## config.mk

```make
export PLATFORM = asap7
export DESIGN_NAME = pc_sequencer_flat
export DESIGN_NICKNAME = d
export VERILOG_FILES = /design/src/rtl/pc_sequencer_pkg.sv /design/src/rtl/pc_sequencer_if.sv /design/src/rtl/pc_sequencer_npc_calc.sv /design/src/rtl/pc_sequencer.sv /design/src/flat_wrapper.sv
export SDC_FILE = /design/constraint.sdc
export NUM_CORES = 1
export LEC_CHECK = 0
export ABC_CLOCK_PERIOD_IN_PS = 440
export BUFFER_PORTS_ARGS = -buffer_cell BUFx2_ASAP7_75t_R
export CAP_MARGIN = 20
export CORE_MARGIN = 1
export CORE_UTILIZATION = 52
export CORNER = BC
export DETAILED_ROUTE_END_ITERATION = 16
export PLACE_DENSITY = 0.76
export SLEW_MARGIN = 20
export SYNTH_ARGS = -nofsm -noshare
export SYNTH_HDL_FRONTEND = slang
export SYNTH_HIERARCHICAL = 1
export SYNTH_MINIMUM_KEEP_SIZE = 0
export SYNTH_SLANG_ARGS = --single-unit
```

## constraint.sdc

```tcl
# times in ps, capacitances in fF
create_clock -name clk -period 440 [get_ports clk]
set_input_delay 66 -clock clk [delete_from_list [all_inputs] [get_ports clk]]
set_output_delay 66 -clock clk [all_outputs]
set_load 10 [all_outputs]
```

## src/rtl/pc_sequencer_pkg.sv

```systemverilog
// Purpose : shared encodings for the instruction sequencer (next-PC selects, FSM states, reset PC).
// Latency : n/a (declarations only).
// Backpr. : n/a.
package pc_sequencer_pkg;

    localparam logic [31:0] RESET_PC_DEFAULT = 32'h0000_3000;

    // Next-PC select codes driven by the decoder. 3'b111 is unassigned and
    // behaves like a sequential step.
    localparam logic [2:0] NPC_SEQ  = 3'b000;
    localparam logic [2:0] NPC_BEQ  = 3'b001;
    localparam logic [2:0] NPC_BNE  = 3'b010;
    localparam logic [2:0] NPC_J    = 3'b011;
    localparam logic [2:0] NPC_JAL  = 3'b100;
    localparam logic [2:0] NPC_JR   = 3'b101;
    localparam logic [2:0] NPC_STOP = 3'b110;

    typedef enum logic [1:0] {
        FETCH = 2'd0,
        EXEC  = 2'd1,
        HALT  = 2'd2,
        FAULT = 2'd3
    } state_t;

endpackage

```

## src/rtl/pc_sequencer_if.sv

```systemverilog
// Purpose : instruction-memory fetch bus between the sequencer (master) and memory (slave).
// Latency : n/a (wires only); ports: imem_req/imem_addr from master, imem_ack/imem_rdata from slave.
// Backpr. : master holds imem_req and imem_addr until the slave returns imem_ack.
interface pc_sequencer_if;

    logic        imem_req;
    logic [31:0] imem_addr;
    logic        imem_ack;
    logic [31:0] imem_rdata;

    modport master (
        output imem_req,
        output imem_addr,
        input  imem_ack,
        input  imem_rdata
    );

    modport slave (
        input  imem_req,
        input  imem_addr,
        output imem_ack,
        output imem_rdata
    );

endinterface

```

## src/rtl/pc_sequencer_npc_calc.sv

```systemverilog
// Purpose : combinational next-PC calculator; in: pc, instr, nPC_sel, zero, rs_val; out: next_pc, misaligned.
// Latency : 0 cycles (pure combinational).
// Backpr. : none; the caller decides when next_pc is consumed.
module npc_calc
    import pc_sequencer_pkg::*;
(
    input  logic [31:0] pc,
    input  logic [31:0] instr,
    input  logic [2:0]  nPC_sel,
    input  logic        zero,
    input  logic [31:0] rs_val,
    output logic [31:0] next_pc,
    output logic        misaligned
);

    logic [31:0] seq_pc;
    logic [31:0] br_off;
    logic [31:0] br_pc;
    logic [31:0] jmp_pc;

    // Opcode bits are decoded elsewhere; only the immediate fields matter here.
    logic unused_opcode;
    assign unused_opcode = ^instr[31:26];

    assign seq_pc = pc + 32'd4;
    // Word offset: sign-extend the 16-bit immediate and scale to bytes.
    assign br_off = {{14{instr[15]}}, instr[15:0], 2'b00};
    assign br_pc  = seq_pc + br_off;
    // Pseudo-direct jump stays inside the 256 MB region of the delay-free pc+4.
    assign jmp_pc = {seq_pc[31:28], instr[25:0], 2'b00};

    always_comb begin
        next_pc    = seq_pc;
        misaligned = 1'b0;
        case (nPC_sel)
            NPC_SEQ:  next_pc = seq_pc;
            NPC_BEQ:  next_pc = zero ? br_pc : seq_pc;
            NPC_BNE:  next_pc = zero ? seq_pc : br_pc;
            NPC_J,
            NPC_JAL:  next_pc = jmp_pc;
            NPC_JR: begin
                next_pc    = rs_val;
                misaligned = (rs_val[1:0] != 2'b00);
            end
            NPC_STOP: next_pc = pc;
            default:  next_pc = seq_pc;
        endcase
    end

endmodule

```

## src/rtl/pc_sequencer.sv

```systemverilog
// Purpose : fetch/execute sequencer: fetches at pc, holds instr for the datapath, retires and steers pc.
// Latency : 2 cycles per instruction minimum (1 FETCH with zero-wait ack, 1 EXEC); ports: clk, rst, imem bus, instr/exec_valid/ex_stall, nPC_sel/zero/rs_val, pc/pc_plus4, halted/fault/retire_cnt.
// Backpr. : FETCH waits for imem_ack; EXEC holds while ex_stall; HALT/FAULT idle until rst.
module pc_sequencer
    import pc_sequencer_pkg::*;
#(
    parameter logic [31:0] RESET_PC = RESET_PC_DEFAULT
) (
    input  logic                  clk,
    input  logic                  rst,
    pc_sequencer_if.master        imem,
    output logic [31:0]           instr,
    output logic                  exec_valid,
    input  logic                  ex_stall,
    input  logic [2:0]            nPC_sel,
    input  logic                  zero,
    input  logic [31:0]           rs_val,
    output logic [31:0]           pc,
    output logic [31:0]           pc_plus4,
    output logic                  halted,
    output logic                  fault,
    output logic [31:0]           retire_cnt
);

    state_t      state;
    logic        req_q;
    logic [31:0] next_pc;
    logic        misaligned;

    assign imem.imem_req  = req_q;
    assign imem.imem_addr = pc;
    assign pc_plus4       = pc + 32'd4;

    npc_calc u_npc_calc (
        .pc         (pc),
        .instr      (instr),
        .nPC_sel    (nPC_sel),
        .zero       (zero),
        .rs_val     (rs_val),
        .next_pc    (next_pc),
        .misaligned (misaligned)
    );

    // Outputs are registered alongside the state so they always reflect it:
    // req_q==(state==FETCH), exec_valid==(state==EXEC), halted/fault likewise.
    always_ff @(posedge clk or posedge rst) begin
        if (rst) begin
            state      <= FETCH;
            pc         <= RESET_PC;
            instr      <= '0;
            retire_cnt <= '0;
            req_q      <= 1'b1;
            exec_valid <= 1'b0;
            halted     <= 1'b0;
            fault      <= 1'b0;
        end else begin
            case (state)
                FETCH: begin
                    if (imem.imem_ack) begin
                        instr      <= imem.imem_rdata;
                        state      <= EXEC;
                        req_q      <= 1'b0;
                        exec_valid <= 1'b1;
                    end
                end
                EXEC: begin
                    // Decoder inputs are only looked at on the retiring cycle.
                    if (!ex_stall) begin
                        exec_valid <= 1'b0;
                        if (misaligned) begin
                            // Bad jr target: freeze without retiring.
                            state <= FAULT;
                            fault <= 1'b1;
                        end else if (nPC_sel == NPC_STOP) begin
                            state      <= HALT;
                            halted     <= 1'b1;
                            retire_cnt <= retire_cnt + 32'd1;
                        end else begin
                            pc         <= next_pc;
                            retire_cnt <= retire_cnt + 32'd1;
                            state      <= FETCH;
                            req_q      <= 1'b1;
                        end
                    end
                end
                HALT, FAULT: begin
                    // Terminal until reset.
                end
                default: begin
                    state <= FAULT;
                end
            endcase
        end
    end

endmodule

```

## src/flat_wrapper.sv

```systemverilog
// flat-port wrapper written by rule: the top's interface ports become plain ports
module pc_sequencer_flat import pc_sequencer_pkg::*;
#(
    parameter logic [31:0] RESET_PC = RESET_PC_DEFAULT
)
  (clk, rst, instr, exec_valid, ex_stall, nPC_sel, zero, rs_val, pc, pc_plus4, halted, fault, retire_cnt, imem_imem_req, imem_imem_addr, imem_imem_ack, imem_imem_rdata);
  pc_sequencer_if imem_i ();
  input  logic clk;
  input  logic rst;
  output logic [31:0] instr;
  output logic exec_valid;
  input  logic ex_stall;
  input  logic [2:0] nPC_sel;
  input  logic zero;
  input  logic [31:0] rs_val;
  output logic [31:0] pc;
  output logic [31:0] pc_plus4;
  output logic halted;
  output logic fault;
  output logic [31:0] retire_cnt;
  output wire logic [$bits(imem_i.imem_req)-1:0] imem_imem_req;
  output wire logic [$bits(imem_i.imem_addr)-1:0] imem_imem_addr;
  input wire logic [$bits(imem_i.imem_ack)-1:0] imem_imem_ack;
  input wire logic [$bits(imem_i.imem_rdata)-1:0] imem_imem_rdata;
  assign imem_imem_req = imem_i.imem_req;
  assign imem_imem_addr = imem_i.imem_addr;
  assign imem_i.imem_ack = imem_imem_ack;
  assign imem_i.imem_rdata = imem_imem_rdata;
  pc_sequencer #(.RESET_PC(RESET_PC)) u_core (.clk(clk), .rst(rst), .imem(imem_i), .instr(instr), .exec_valid(exec_valid), .ex_stall(ex_stall), .nPC_sel(nPC_sel), .zero(zero), .rs_val(rs_val), .pc(pc), .pc_plus4(pc_plus4), .halted(halted), .fault(fault), .retire_cnt(retire_cnt));
endmodule
```

## asap7_excerpts/config.mk

```make
# From asap7/config.mk (excerpt)
# The design's config.mk overrides what is set with ?=.
export DONT_USE_CELLS          = *x1p*_ASAP7* *xp*_ASAP7*
export DONT_USE_CELLS          += SDF* ICG*
export PLACE_DENSITY ?= 0.60
export MIN_ROUTING_LAYER       ?= M2
export MIN_CLK_ROUTING_LAYER   ?= M4
export MAX_ROUTING_LAYER       ?= M7
```

## asap7_excerpts/tech.lef

```lef
# From asap7/lef/asap7_tech_1x_201209.lef (excerpt)
LAYER M2
  TYPE ROUTING ;
  DIRECTION HORIZONTAL ;
  WIDTH 0.018 ;
  PITCH 0.045 0.036 ;
END M2
LAYER M3
  TYPE ROUTING ;
  DIRECTION VERTICAL ;
  PITCH 0.036 ;
  WIDTH 0.018 ;
END M3
LAYER M4
  TYPE ROUTING ;
  DIRECTION HORIZONTAL ;
  PITCH 0.048 ;
  WIDTH 0.024 ;
END M4
LAYER M5
  TYPE ROUTING ;
  DIRECTION VERTICAL ;
  PITCH 0.048 ;
  WIDTH 0.024 ;
END M5
LAYER M6
  TYPE ROUTING ;
  DIRECTION HORIZONTAL ;
  PITCH 0.064 ;
  WIDTH 0.032 ;
END M6
LAYER M7
  TYPE ROUTING ;
  DIRECTION VERTICAL ;
  PITCH 0.064 ;
  WIDTH 0.032 ;
  TYPE ROUTING ;
  DIRECTION VERTICAL ;
END M7
# From asap7/lef/asap7sc7p5t_28_R_1x_220121a.lef (excerpt)
SITE asap7sc7p5t
  CLASS CORE ;
  SIZE 0.054 BY 0.270 ;
END asap7sc7p5t
```

## asap7_excerpts/setRC.tcl

```tcl
# From asap7/setRC.tcl (excerpt)
# kohm/um and fF/um, for estimates until the routed wires are extracted.
set_layer_rc -layer M2 -resistance 4.62311E-02 -capacitance 1.84542E-01
set_layer_rc -layer M3 -resistance 3.63251E-02 -capacitance 1.53955E-01
set_layer_rc -layer M4 -resistance 2.03083E-02 -capacitance 1.89434E-01
set_layer_rc -layer M5 -resistance 1.93005E-02 -capacitance 1.71593E-01
set_layer_rc -layer M6 -resistance 1.18619E-02 -capacitance 1.76146E-01
set_layer_rc -layer M7 -resistance 1.25311E-02 -capacitance 1.47030E-01
set_wire_rc -signal -resistance 3.23151E-02 -capacitance 1.73323E-01
set_wire_rc -clock -resistance 5.13971E-02 -capacitance 1.44549E-01
```

## asap7_excerpts/cells.lib

```liberty
/* Parts of the Liberty data used for synthesis and timing (excerpt, values as in the source).
   Cells: for some kinds of gate, the type with the most total area after synthesis of the first
   run. It also covers part of the worst setup path after layout of the first run. Delay tables are
   given for some arcs of that path, cut to the rows and columns near its slews and loads. Where
   several tables fit an arc's edges, the slowest sets its delay; tables that set no delay on this
   path are left out. All files have the units and conditions of the first. Everything else is left
   out. */
/* asap7/lib/NLDM/asap7sc7p5t_AO_RVT_FF_nldm_211120.lib.gz */
library (asap7sc7p5t_AO_RVT_FF_nldm_211120) {
  delay_model : table_lookup;
  capacitive_load_unit (1,ff);
  leakage_power_unit : "1pW";
  time_unit : "1ps";
  voltage_unit : "1V";
  input_threshold_pct_fall : 50;
  input_threshold_pct_rise : 50;
  nom_temperature : 0;
  nom_voltage : 0.77;
  output_threshold_pct_fall : 50;
  output_threshold_pct_rise : 50;
  slew_lower_threshold_pct_fall : 10;
  slew_lower_threshold_pct_rise : 10;
  slew_upper_threshold_pct_fall : 90;
  slew_upper_threshold_pct_rise : 90;
  operating_conditions (PVT_0P77V_0C) {
    process : 1;
    temperature : 0;
    voltage : 0.77;
  }
  lu_table_template (delay_template_7x7_x1) {
    variable_1 : input_net_transition;
    variable_2 : total_output_net_capacitance;
  }
  cell (AO211x2_ASAP7_75t_R) {
    area : 0.23328;
    pin (Y) {
      direction : output;
      function : "(A1 * A2) + (B) + (C)";
      max_capacitance : 92.16;
      timing () {
        related_pin : "C";
        timing_sense : positive_unate;
        timing_type : combinational;
        when : "(A1 * !A2 * !B)";
        cell_rise (delay_template_7x7_x1) {
          index_1 ("5, 10, 20");
          index_2 ("1.44, 2.88, 5.76");
          values ( \
            "15.9285, 18.464, 22.8105", \
            "17.341, 19.8679, 24.1914", \
            "20.3069, 22.825, 27.1514" \
          );
        }
      }
    }
    pin (A1) {
      direction : input;
      capacitance : 0.99904;
    }
    pin (A2) {
      direction : input;
      capacitance : 0.946684;
    }
    pin (B) {
      direction : input;
      capacitance : 0.903784;
    }
    pin (C) {
      direction : input;
      capacitance : 0.944065;
    }
  }
}
/* asap7/lib/NLDM/asap7sc7p5t_INVBUF_RVT_FF_nldm_220122.lib.gz */
library (asap7sc7p5t_INVBUF_RVT_FF_nldm_211120) {
  lu_table_template (delay_template_7x7_x1) {
    variable_1 : input_net_transition;
    variable_2 : total_output_net_capacitance;
  }
  cell (INVx3_ASAP7_75t_R) {
    area : 0.0729;
    pin (Y) {
      direction : output;
      function : "!A";
      max_capacitance : 92.16;
      timing () {
        related_pin : "A";
        timing_sense : negative_unate;
        timing_type : combinational;
        cell_rise (delay_template_7x7_x1) {
          index_1 ("20, 40");
          index_2 ("5.76, 11.52");
          values ( \
            "13.0249, 18.538", \
            "17.4437, 24.6843" \
          );
        }
      }
    }
    pin (A) {
      direction : input;
      capacitance : 1.95945;
    }
  }
}
/* asap7/lib/NLDM/asap7sc7p5t_OA_RVT_FF_nldm_211120.lib.gz */
library (asap7sc7p5t_OA_RVT_FF_nldm_211120) {
  cell (OA21x2_ASAP7_75t_R) {
    area : 0.10206;
    leakage_power () {
      value : 118.393;
    }
    pin (Y) {
      direction : output;
      function : "(A1 * B) + (A2 * B)";
      max_capacitance : 92.16;
    }
    pin (A1) {
      direction : input;
      capacitance : 0.618357;
    }
    pin (A2) {
      direction : input;
      capacitance : 0.64849;
    }
    pin (B) {
      direction : input;
      capacitance : 0.636321;
    }
  }
}
/* asap7/lib/NLDM/asap7sc7p5t_SIMPLE_RVT_FF_nldm_211120.lib.gz */
library (asap7sc7p5t_SIMPLE_RVT_FF_nldm_250407) {
  lu_table_template (delay_template_7x7) {
    variable_1 : input_net_transition;
    variable_2 : total_output_net_capacitance;
  }
  cell (FAx1_ASAP7_75t_R) {
    area : 0.20412;
    pin (CON) {
      direction : output;
      function : "(!A * !B) + (!A * !CI) + (!B * !CI)";
      max_capacitance : 46.08;
      timing () {
        related_pin : "CI";
        timing_sense : negative_unate;
        timing_type : combinational;
        when : "(!A * B)";
        cell_rise (delay_template_7x7) {
          index_1 ("40, 80");
          index_2 ("1.44, 2.88, 5.76, 11.52");
          values ( \
            "27.7676, 35.8551, 50.8996, 80.7694", \
            "36.0523, 46.5197, 63.7903, 93.7402" \
          );
        }
      }
    }
    pin (SN) {
      direction : output;
      function : "(A * B * !CI) + (A * !B * CI) + (!A * B * CI) + (!A * !B * !CI)";
      max_capacitance : 46.08;
    }
    pin (A) {
      direction : input;
      capacitance : 2.04328;
    }
    pin (B) {
      direction : input;
      capacitance : 2.24198;
    }
    pin (CI) {
      direction : input;
      capacitance : 1.65129;
    }
  }
  cell (NAND2x1_ASAP7_75t_R) {
    area : 0.08748;
    cell_leakage_power : 73.0228;
    leakage_power () {
      value : 73.0228;
    }
    pin (Y) {
      direction : output;
      function : "(!A) + (!B)";
      max_capacitance : 46.08;
    }
    pin (A) {
      direction : input;
      capacitance : 1.07898;
    }
    pin (B) {
      direction : input;
      capacitance : 1.08055;
    }
  }
  cell (XNOR2x2_ASAP7_75t_R) {
    area : 0.16038;
    cell_leakage_power : 154.365;
    leakage_power () {
      value : 154.365;
    }
    pin (Y) {
      direction : output;
      function : "(A * B) + (!A * !B)";
      max_capacitance : 92.16;
    }
    pin (A) {
      direction : input;
      capacitance : 1.08224;
    }
    pin (B) {
      direction : input;
      capacitance : 1.01434;
    }
  }
  cell (XOR2x2_ASAP7_75t_R) {
    area : 0.16038;
    pin (Y) {
      direction : output;
      function : "(A * !B) + (!A * B)";
      max_capacitance : 92.16;
      timing () {
        related_pin : "A";
        timing_sense : non_unate;
        timing_type : combinational;
        cell_rise (delay_template_7x7) {
          index_1 ("20, 40");
          index_2 ("1.44, 2.88");
          values ( \
            "27.5547, 30.1879", \
            "31.3886, 34.001" \
          );
        }
      }
    }
    pin (A) {
      direction : input;
      capacitance : 0.995826;
    }
    pin (B) {
      direction : input;
      capacitance : 1.08174;
    }
  }
}
/* asap7/lib/NLDM/asap7sc7p5t_SEQ_RVT_FF_nldm_220123.lib */
library (asap7sc7p5t_SEQ_RVT_FF_nldm_220123) {
  cell (DFFASRHQNx1_ASAP7_75t_R) {
    area : 0.37908;
    leakage_power () {
      value : 190.671;
    }
    pin (QN) {
      direction : output;
      function : "IQN";
      max_capacitance : 46.08;
    }
    pin (CLK) {
      direction : input;
      capacitance : 0.503152;
    }
    pin (D) {
      direction : input;
      capacitance : 0.623429;
    }
    pin (RESETN) {
      direction : input;
      capacitance : 0.802909;
    }
    pin (SETN) {
      direction : input;
      capacitance : 1.16446;
    }
    ff (IQN,IQNN) {
      clear : "!SETN";
      clocked_on : "CLK";
      next_state : "!D";
      preset : "!RESETN";
    }
  }
}
```

# Cells and area after synthesis of the first run, for the excerpt's cell types
# synth_cell_usage
cell_type,n,area_um2
DFFASRHQNx1,102,38.666
XNOR2x2,80,12.830
OA21x2,100,10.206
NAND2x1,94,8.223
XOR2x2,31,4.972
AO211x2,7,1.633
FAx1,2,0.408
types not in the excerpt (39),778,71.573
total,1194,148.512

# Cell delays on the worst setup path of the routed design of the first run
# Extracted parasitics: loads include the wires, and delays are computed at the effective capacitance, not at the whole load.
# layout_launch
path_type,register -> register
launch_clock_arrival_ps,52.4
# layout_path_arcs
cell_type,pins,edge_in_out,wire_delay_in_ps,in_slew_ps,fanout,load_cap_fF,cell_delay_ps
DFFASRHQNx1,CLK to QN,rise to fall,0.0,24.4,2,2.82,51.6
INVx3,A to Y,fall to rise,0.2,26.8,11,8.48,17.1
XOR2x2,A to Y,rise to rise,0.5,23.9,2,2.42,30.0
FAx1,CI to CON,rise to fall,0.1,12.2,3,4.44,28.3
FAx1,CI to CON,fall to rise,0.4,52.2,6,4.99,50.4
AND3x1,A to Y,rise to rise,0.6,77.2,1,0.99,28.7
OR4x1,C to Y,rise to rise,0.2,11.8,1,0.75,13.0
AND4x1,A to Y,rise to rise,0.1,7.3,2,1.45,22.4
AND4x1,B to Y,rise to rise,0.1,14.7,1,0.70,22.1
AO21x1,A1 to Y,rise to rise,0.1,10.1,3,2.80,19.2
AO21x1,A2 to Y,rise to rise,0.3,20.0,2,2.04,19.9
AO21x2,A2 to Y,rise to rise,0.2,15.8,5,5.71,24.4
AO211x2,A2 to Y,rise to rise,1.2,22.1,4,4.24,27.8
AND4x1,B to Y,rise to rise,1.1,19.1,1,1.00,24.1
AO211x2,C to Y,rise to rise,0.1,13.9,1,0.64,17.1
OA21x2,A1 to Y,rise to rise,0.0,7.1,1,0.74,15.2
# layout_path_end
arrival_time_ps,468.8
required_ps,479.5
slack_ps,10.7

==> results of run 1 <==
[routing by layer]
metal  GRT usage, %  vias to the layer above  wire length, um
M3             24.4                      947             1790
M2             29.5                     6694             1430
M1                -                     4587                -
M6                0                        0                0
M7                0                        -                0
M4             4.62                      146              468
M5             3.34                        0              130
[cells in the final DEF (no fill, tap or decap), drive strengths merged]
master / synthesis / layout
BUF: 105 / 274
INV: 132 / 134
DFFASRHQN: 102 / 102
TIEHI: 1 / 102
OA21: 100 / 100
NAND2: 94 / 94
XNOR2: 86 / 86
AO21: 85 / 85
OR3: 62 / 62
AND2: 60 / 60
AND3: 46 / 46
OR4: 40 / 40
AND4: 38 / 38
AO22: 37 / 37
XOR2: 31 / 31
OAI21: 22 / 22
NOR2: 19 / 19
OA211: 18 / 18
OR2: 18 / 18
AO222: 17 / 17
AOI21: 12 / 12
AO32: 10 / 10
AO221: 8 / 8
AO211: 7 / 7
AND5: 6 / 6
AO31: 6 / 6
AOI211: 5 / 5
MAJ: 5 / 5
OR5: 4 / 4
NOR3: 4 / 4
AOI22: 4 / 4
NAND3: 4 / 4
CKINVDC: 0 / 4
OA221: 2 / 2
FA: 2 / 2
OA22: 1 / 1
AOI221: 1 / 1
[worst max-delay path, cell delays in order (launching register included)]
cell	delay [ps]
DFFASRHQNx1	52
INVx3	17
XOR2x2	30
FAx1	28
FAx1	50
AND3x1	29
OR4x1	13
AND4x1	22
AND4x1	22
AO21x1	19
AO21x1	20
AO21x2	24
AO211x2	28
AND4x1	24
AO211x2	17
OA21x2	15
[registers in the layout, indices dropped and copies added, names as in the netlist]
signal	cells
u_core/exec_valid	1
u_core/state	2
u_core/halted	1
u_core/instr	32
u_core/imem.imem_req	1
u_core/fault	1
u_core/retire_cnt	32
u_core/imem.imem_addr	32
[final cells by class]
type	instances	area (um^2)
fillers	1622	111
multi-input cells	854	96.1
flip-flops and latches	102	38.7
repair buffers	264	19.8
inverters	132	5.82
tie cells	102	4.46
well taps	124	3.62
clock inverters	6	1.52
clock buffers	10	1.09
[worst paths after layout]
kind                                               start                   endpoint
worst max-delay path            u_core/imem.imem_addr[2]  u_core/imem.imem_addr[27]
worst min-delay path                  imem_imem_rdata[6]            u_core/instr[6]
worst max register to register  u_core/imem.imem_addr[2]  u_core/imem.imem_addr[27]
worst min register to register         u_core/exec_valid          u_core/exec_valid
max in group asynchronous                            rst      u_core/retire_cnt[10]
min in group asynchronous                            rst          u_core/exec_valid
[report_power, final]
group	internal [mW]	switching (mW)	leakage, nW
logic	1.39	2.07	85.0
clock network	0.0740	0.147	1.43
registers	0.532	0.146	12.4
[kinds of logic after synthesis]
| logic type | synth area share, % |
|---|---|
| buffers and inverters | 9.37 |
| XOR/XNOR | 12.7 |
| flip-flops | 26.0 |
| other | 0.0295 |
| AND/OR/NAND/NOR | 24.8 |
| AO/OA/AOI/OAI | 26.4 |
| adder cells (fa/ha/maj) | 0.717 |
[stage by stage]
step / power (mW) / hold WS [ps] / std cells / worst slack, ps
global route: 4.47 / 18.4 / 1594 / 1.10
CTS: 4.34 / 21.8 / 1594 / 16.0
detailed placement: 4.12 / 39.6 / 1578 / 21.0
floorplan: 3.69 / 37.1 / 1295 / -29.8
global placement: 4.10 / 38.5 / 1578 / 28.1
finish: 4.35 / 23.1 / 1594 / 10.7
==> impl_metrics.json, run 1 <==
{
  "ys_top_cells_by_count": "132 x INVx1, 102 x DFFASRHQNx1, 100 x OA21x2",
  "async_flop_share_pct": 100,
  "finish.utilization_pct": 60.6,
  "arrival_ps": 469,
  "fmax_mhz": 2330,
  "io_buffer_count": 235,
  "yosysTopAreaCell": "DFFASRHQNx1",
  "cts_setup_buffers": 0,
  "drc": 0,
  "synthCells": 1194,
  "min_delay_path_depth": 2,
  "ant_nets": 0,
  "power_density_nw_per_um2": 25500,
  "final_area_um2": 171,
  "synth_area_um2": 149,
  "yosysWarningCount": 34,
  "seq_area_frac_synth_pct": 26.0,
  "worst_pin_slew_ps": 244,
  "path_class": "register to register",
  "drtPass1Iterations": 4,
  "grt_pass1_wl_um": 5770,
  "wl_um": 3810,
  "vias_per_cell": 7.76,
  "die_h_um": 18.9,
  "synth_ff_type": "DFFASRHQNx1",
  "clock_latency_ps": 54,
  "fin_setup_tns_ps": 0,
  "dieWidth_um": 18.9,
  "synth_area_leaders": "DFFASRHQNx1 26%, XNOR2x2 8.6%, OA21x2 6.9%",
  "grt_use_total_pct": 12.6,
  "finClkSkew_ps": 5.23,
  "synth.avg_cell_area_um2": 0.124,
  "finalSetupViolations": 0,
  "slew_headroom_pct": 23.7,
  "ys_ff_latch": 102,
  "cts_root_buf": "BUFx4",
  "hold_viol": 0,
  "initial_core_util_pct": 52.7,
  "place_area_um2": 168,
  "drive_above_1_share_pct": 43.5,
  "initialDrtViolationCount": 291,
  "place.gp.congestion": 0.625,
  "crit_fanout": 11,
  "numCtsBuffers": 9,
  "status": "finished, final reports clean",
  "hold_class": "input pin to register",
  "grt_pass1_vias": 10900,
  "rows": 62,
  "fin_crit_sh_pct": 97.6,
  "cts_tree": "built",
  "drv_slew": 0,
  "coreArea_um2": 282,
  "gr-total-overflow": 0,
  "synth_most_common_cell": "INVx1",
  "dp_hpwl_um": 2980,
  "cts_sinks": 102,
  "regToRegSetupSlack_ps": 11,
  "pin_count": 236,
  "cp-start-kind": "register",
  "routedWlPerCell_um": 2.39,
  "cts_resized": 0,
  "reg2reg_depth": 15,
  "maxCapViolations": 0,
  "p_leak_nw": 98.9,
  "required_ps": 479,
  "num_vias": 12400,
  "postCtsHoldBufs": 0,
  "ys_types": 46,
  "grt_max_degree": 67,
  "htreeDepth": 3,
  "nets": 1539,
  "period_needed_ps": 429,
  "ir_drop_mv": 6.63,
  "die_area_um2": 357,
  "worstSetupEndpointType": "register",
  "syn_to_final_growth_pct": 15.1,
  "cts.path.max_buffers": 2,
  "diodes": 0,
  "rsz0062_at_grt": "no",
  "clk_pin_slew_ps": 27,
  "yosys.area.top_type_share_pct": 26.0
}
No activity file was read; power rests on OpenSTA's default activity.
==> run 2, diff against run 1 <==
--- a/config.mk
+++ b/config.mk
@@ -6,16 +6,18 @@
 export NUM_CORES = 1
 export LEC_CHECK = 0
 export ABC_CLOCK_PERIOD_IN_PS = 440
-export BUFFER_PORTS_ARGS = -buffer_cell BUFx2_ASAP7_75t_R
 export CAP_MARGIN = 20
 export CORE_MARGIN = 1
-export CORE_UTILIZATION = 52
+export CORE_UTILIZATION = 59
 export CORNER = BC
 export DETAILED_ROUTE_END_ITERATION = 16
+export DONT_BUFFER_PORTS = 1
 export PLACE_DENSITY = 0.76
+export SKIP_LAST_GASP = 1
 export SLEW_MARGIN = 20
 export SYNTH_ARGS = -nofsm -noshare
 export SYNTH_HDL_FRONTEND = slang
 export SYNTH_HIERARCHICAL = 1
 export SYNTH_MINIMUM_KEEP_SIZE = 0
 export SYNTH_SLANG_ARGS = --single-unit
+export TNS_END_PERCENT = 50
==> run 2 against run 1 <==
Compared with the run above: cell count decreased by 14%; design area decreased by 9.0%; combinational power decreased by 6.1%; clock skew increased by 0.15 ps; flip-flop and latch count unchanged.
==> impl_metrics.json, run 2 (synthesized netlist as in run 1, its figures left out) <==
{
  "numCtsBuffers": 9,
  "grt_use_total_pct": 13.5,
  "grt_pass1_wl_um": 5520,
  "grt_pass1_vias": 10300,
  "arrival_ps": 465,
  "slew_headroom_pct": 37.4,
  "p_leak_nw": 90.7,
  "worstSetupEndpointType": "register",
  "place.gp.congestion": 0.627,
  "pin_count": 236,
  "drtPass1Iterations": 4,
  "hold_viol": 0,
  "cts_root_buf": "BUFx4",
  "fmax_mhz": 2350,
  "nets": 1328,
  "required_ps": 479,
  "path_class": "register to register",
  "setup_slack_ps": 14.2,
  "diodes": 0,
  "drive_above_1_share_pct": 34.0,
  "die_h_um": 17.9,
  "clock_latency_ps": 53,
  "ir_drop_mv": 14.0,
  "postCtsHoldBufs": 0,
  "initialDrtViolationCount": 329,
  "cts_resized": 0,
  "rows": 58,
  "ant_nets": 0,
  "hold_class": "input pin to asynchronous set/reset pin",
  "initial_core_util_pct": 59.9,
  "cts_tree": "built",
  "final_area_um2": 156,
  "pre_cts_ws_ps": 24.1,
  "gr-total-overflow": 0,
  "num_vias": 11700,
  "finClkSkew_ps": 5.37,
  "cts_sinks": 102,
  "fin_crit_sh_pct": 96.8,
  "period_needed_ps": 426,
  "totalPowerFinal_mw": 4.13,
  "final-seq-area_um2": 38.7,
  "crit_family": "simple AND/OR/NAND/NOR gates",
  "multi_input_area_um2": 96.1,
  "crit_slowest_cell": "AND4x1",
  "io_buffer_count": 0,
  "power_density_nw_per_um2": 26500,
  "cts_setup_buffers": 0,
  "maxCapViolations": 0,
  "vias_per_cell": 8.52,
  "crit_chain": "INVx3, BUFx3, AND4x1, AND4x1, XOR2x2, AND3x1, OA21x2, AND4x1, AO211x2, AO21x1, OA21x2, OA211x2, OA21x2",
  "drc": 0,
  "dieWidth_um": 17.9,
  "rsz0062_at_grt": "no",
  "cp-start-kind": "register",
  "grt_max_degree": 67,
  "finalSetupViolations": 0,
  "fin_cells": 1374,
  "drv_slew": 0,
  "cp_num_buf_inv": 2,
  "fillers": 1387,
  "placed_cells": 1357,
  "dp_hpwl_um": 2870,
  "crit_fanout": 11,
  "htreeDepth": 3,
  "syn_to_final_growth_pct": 4.78,
  "place_area_um2": 153,
  "status": "finished, final reports clean",
  "layout_commonest_cell": "INVx1",
  "clk_pin_slew_ps": 25,
  "die_area_um2": 319,
  "wl_um": 3700,
  "mostFrequentLayoutCells": "130 x INVx1, 102 x DFFASRHQNx1, 102 x TIEHIx1, 100 x OA21x2, 94 x NAND2x1",
  "cts.path.max_buffers": 2,
  "slowest_delay_ps": 51,
  "worst_pin_slew_ps": 200,
  "routedWlPerCell_um": 2.70,
  "coreArea_um2": 248
}
==> run 2: changes by cell type in the layout (fill, tap and decap cells not counted), sizes merged <==
cell / change
CKINVDC: -2
BUF: -212
INV: +2
==> run 2: area by class of cell <==
class / count / share of cell area, %
Tie cell: 102 / 2.87
Inverter: 132 / 3.74
Clock buffer: 9 / 0.590
Clock inverter: 6 / 0.703
Tap cell: 116 / 2.17
Timing Repair Buffer: 53 / 3.35
Sequential cell: 102 / 24.8
Multi-Input combinational cell: 854 / 61.7
==> run 2: layer usage <==
layer	part of all wire, %	wire (um)	track usage, %
M5	3.8	142	3.17
M3	46	1700	25.9
M6	0	0	0
M7	0	0	0
M4	15	572	6.29
M2	35	1290	31.0
==> run 2: worst reg2reg max path, delay by kind of cell, from the launching register on <==
kind	cells	stage delay (ps)
xor+xnor	1	48
flops	1	51
simple gates	4	153
buf+inv	2	47
compound gates	6	115
==> run 2: where the power goes <==
group | leakage [nW] | internal (mW) | switching [mW]
clock | 1.23 | 0.0627 | 0.139
combinational | 77.0 | 1.23 | 2.01
sequential | 12.4 | 0.532 | 0.150
==> run 2: worst paths after layout <==
kind                                          start                        end  slack, ps  depth (start not counted)
min reg2reg                       u_core/exec_valid          u_core/exec_valid         41                          1
min                                             rst           u_core/instr[30]         10                          1
max reg2reg                u_core/imem.imem_addr[2]  u_core/imem.imem_addr[29]         14                         13
max                        u_core/imem.imem_addr[2]  u_core/imem.imem_addr[29]         14                         13
min in group clk                imem_imem_rdata[10]           u_core/instr[10]         14                          1
max in group asynchronous                       rst   u_core/imem.imem_addr[7]        348                          2
==> run 2: through the flow <==
stage          TNS, ps  hold slack [ps]  utilization (%)
3_3_place_gp         0             38.4             61.7
3_5_place_dp         0             39.7             61.7
6_report             0             10.3             62.8
4_1_cts              0             10.7             62.5
2_1_floorplan     -134             37.1                -
5_1_grt              0             7.37             62.8
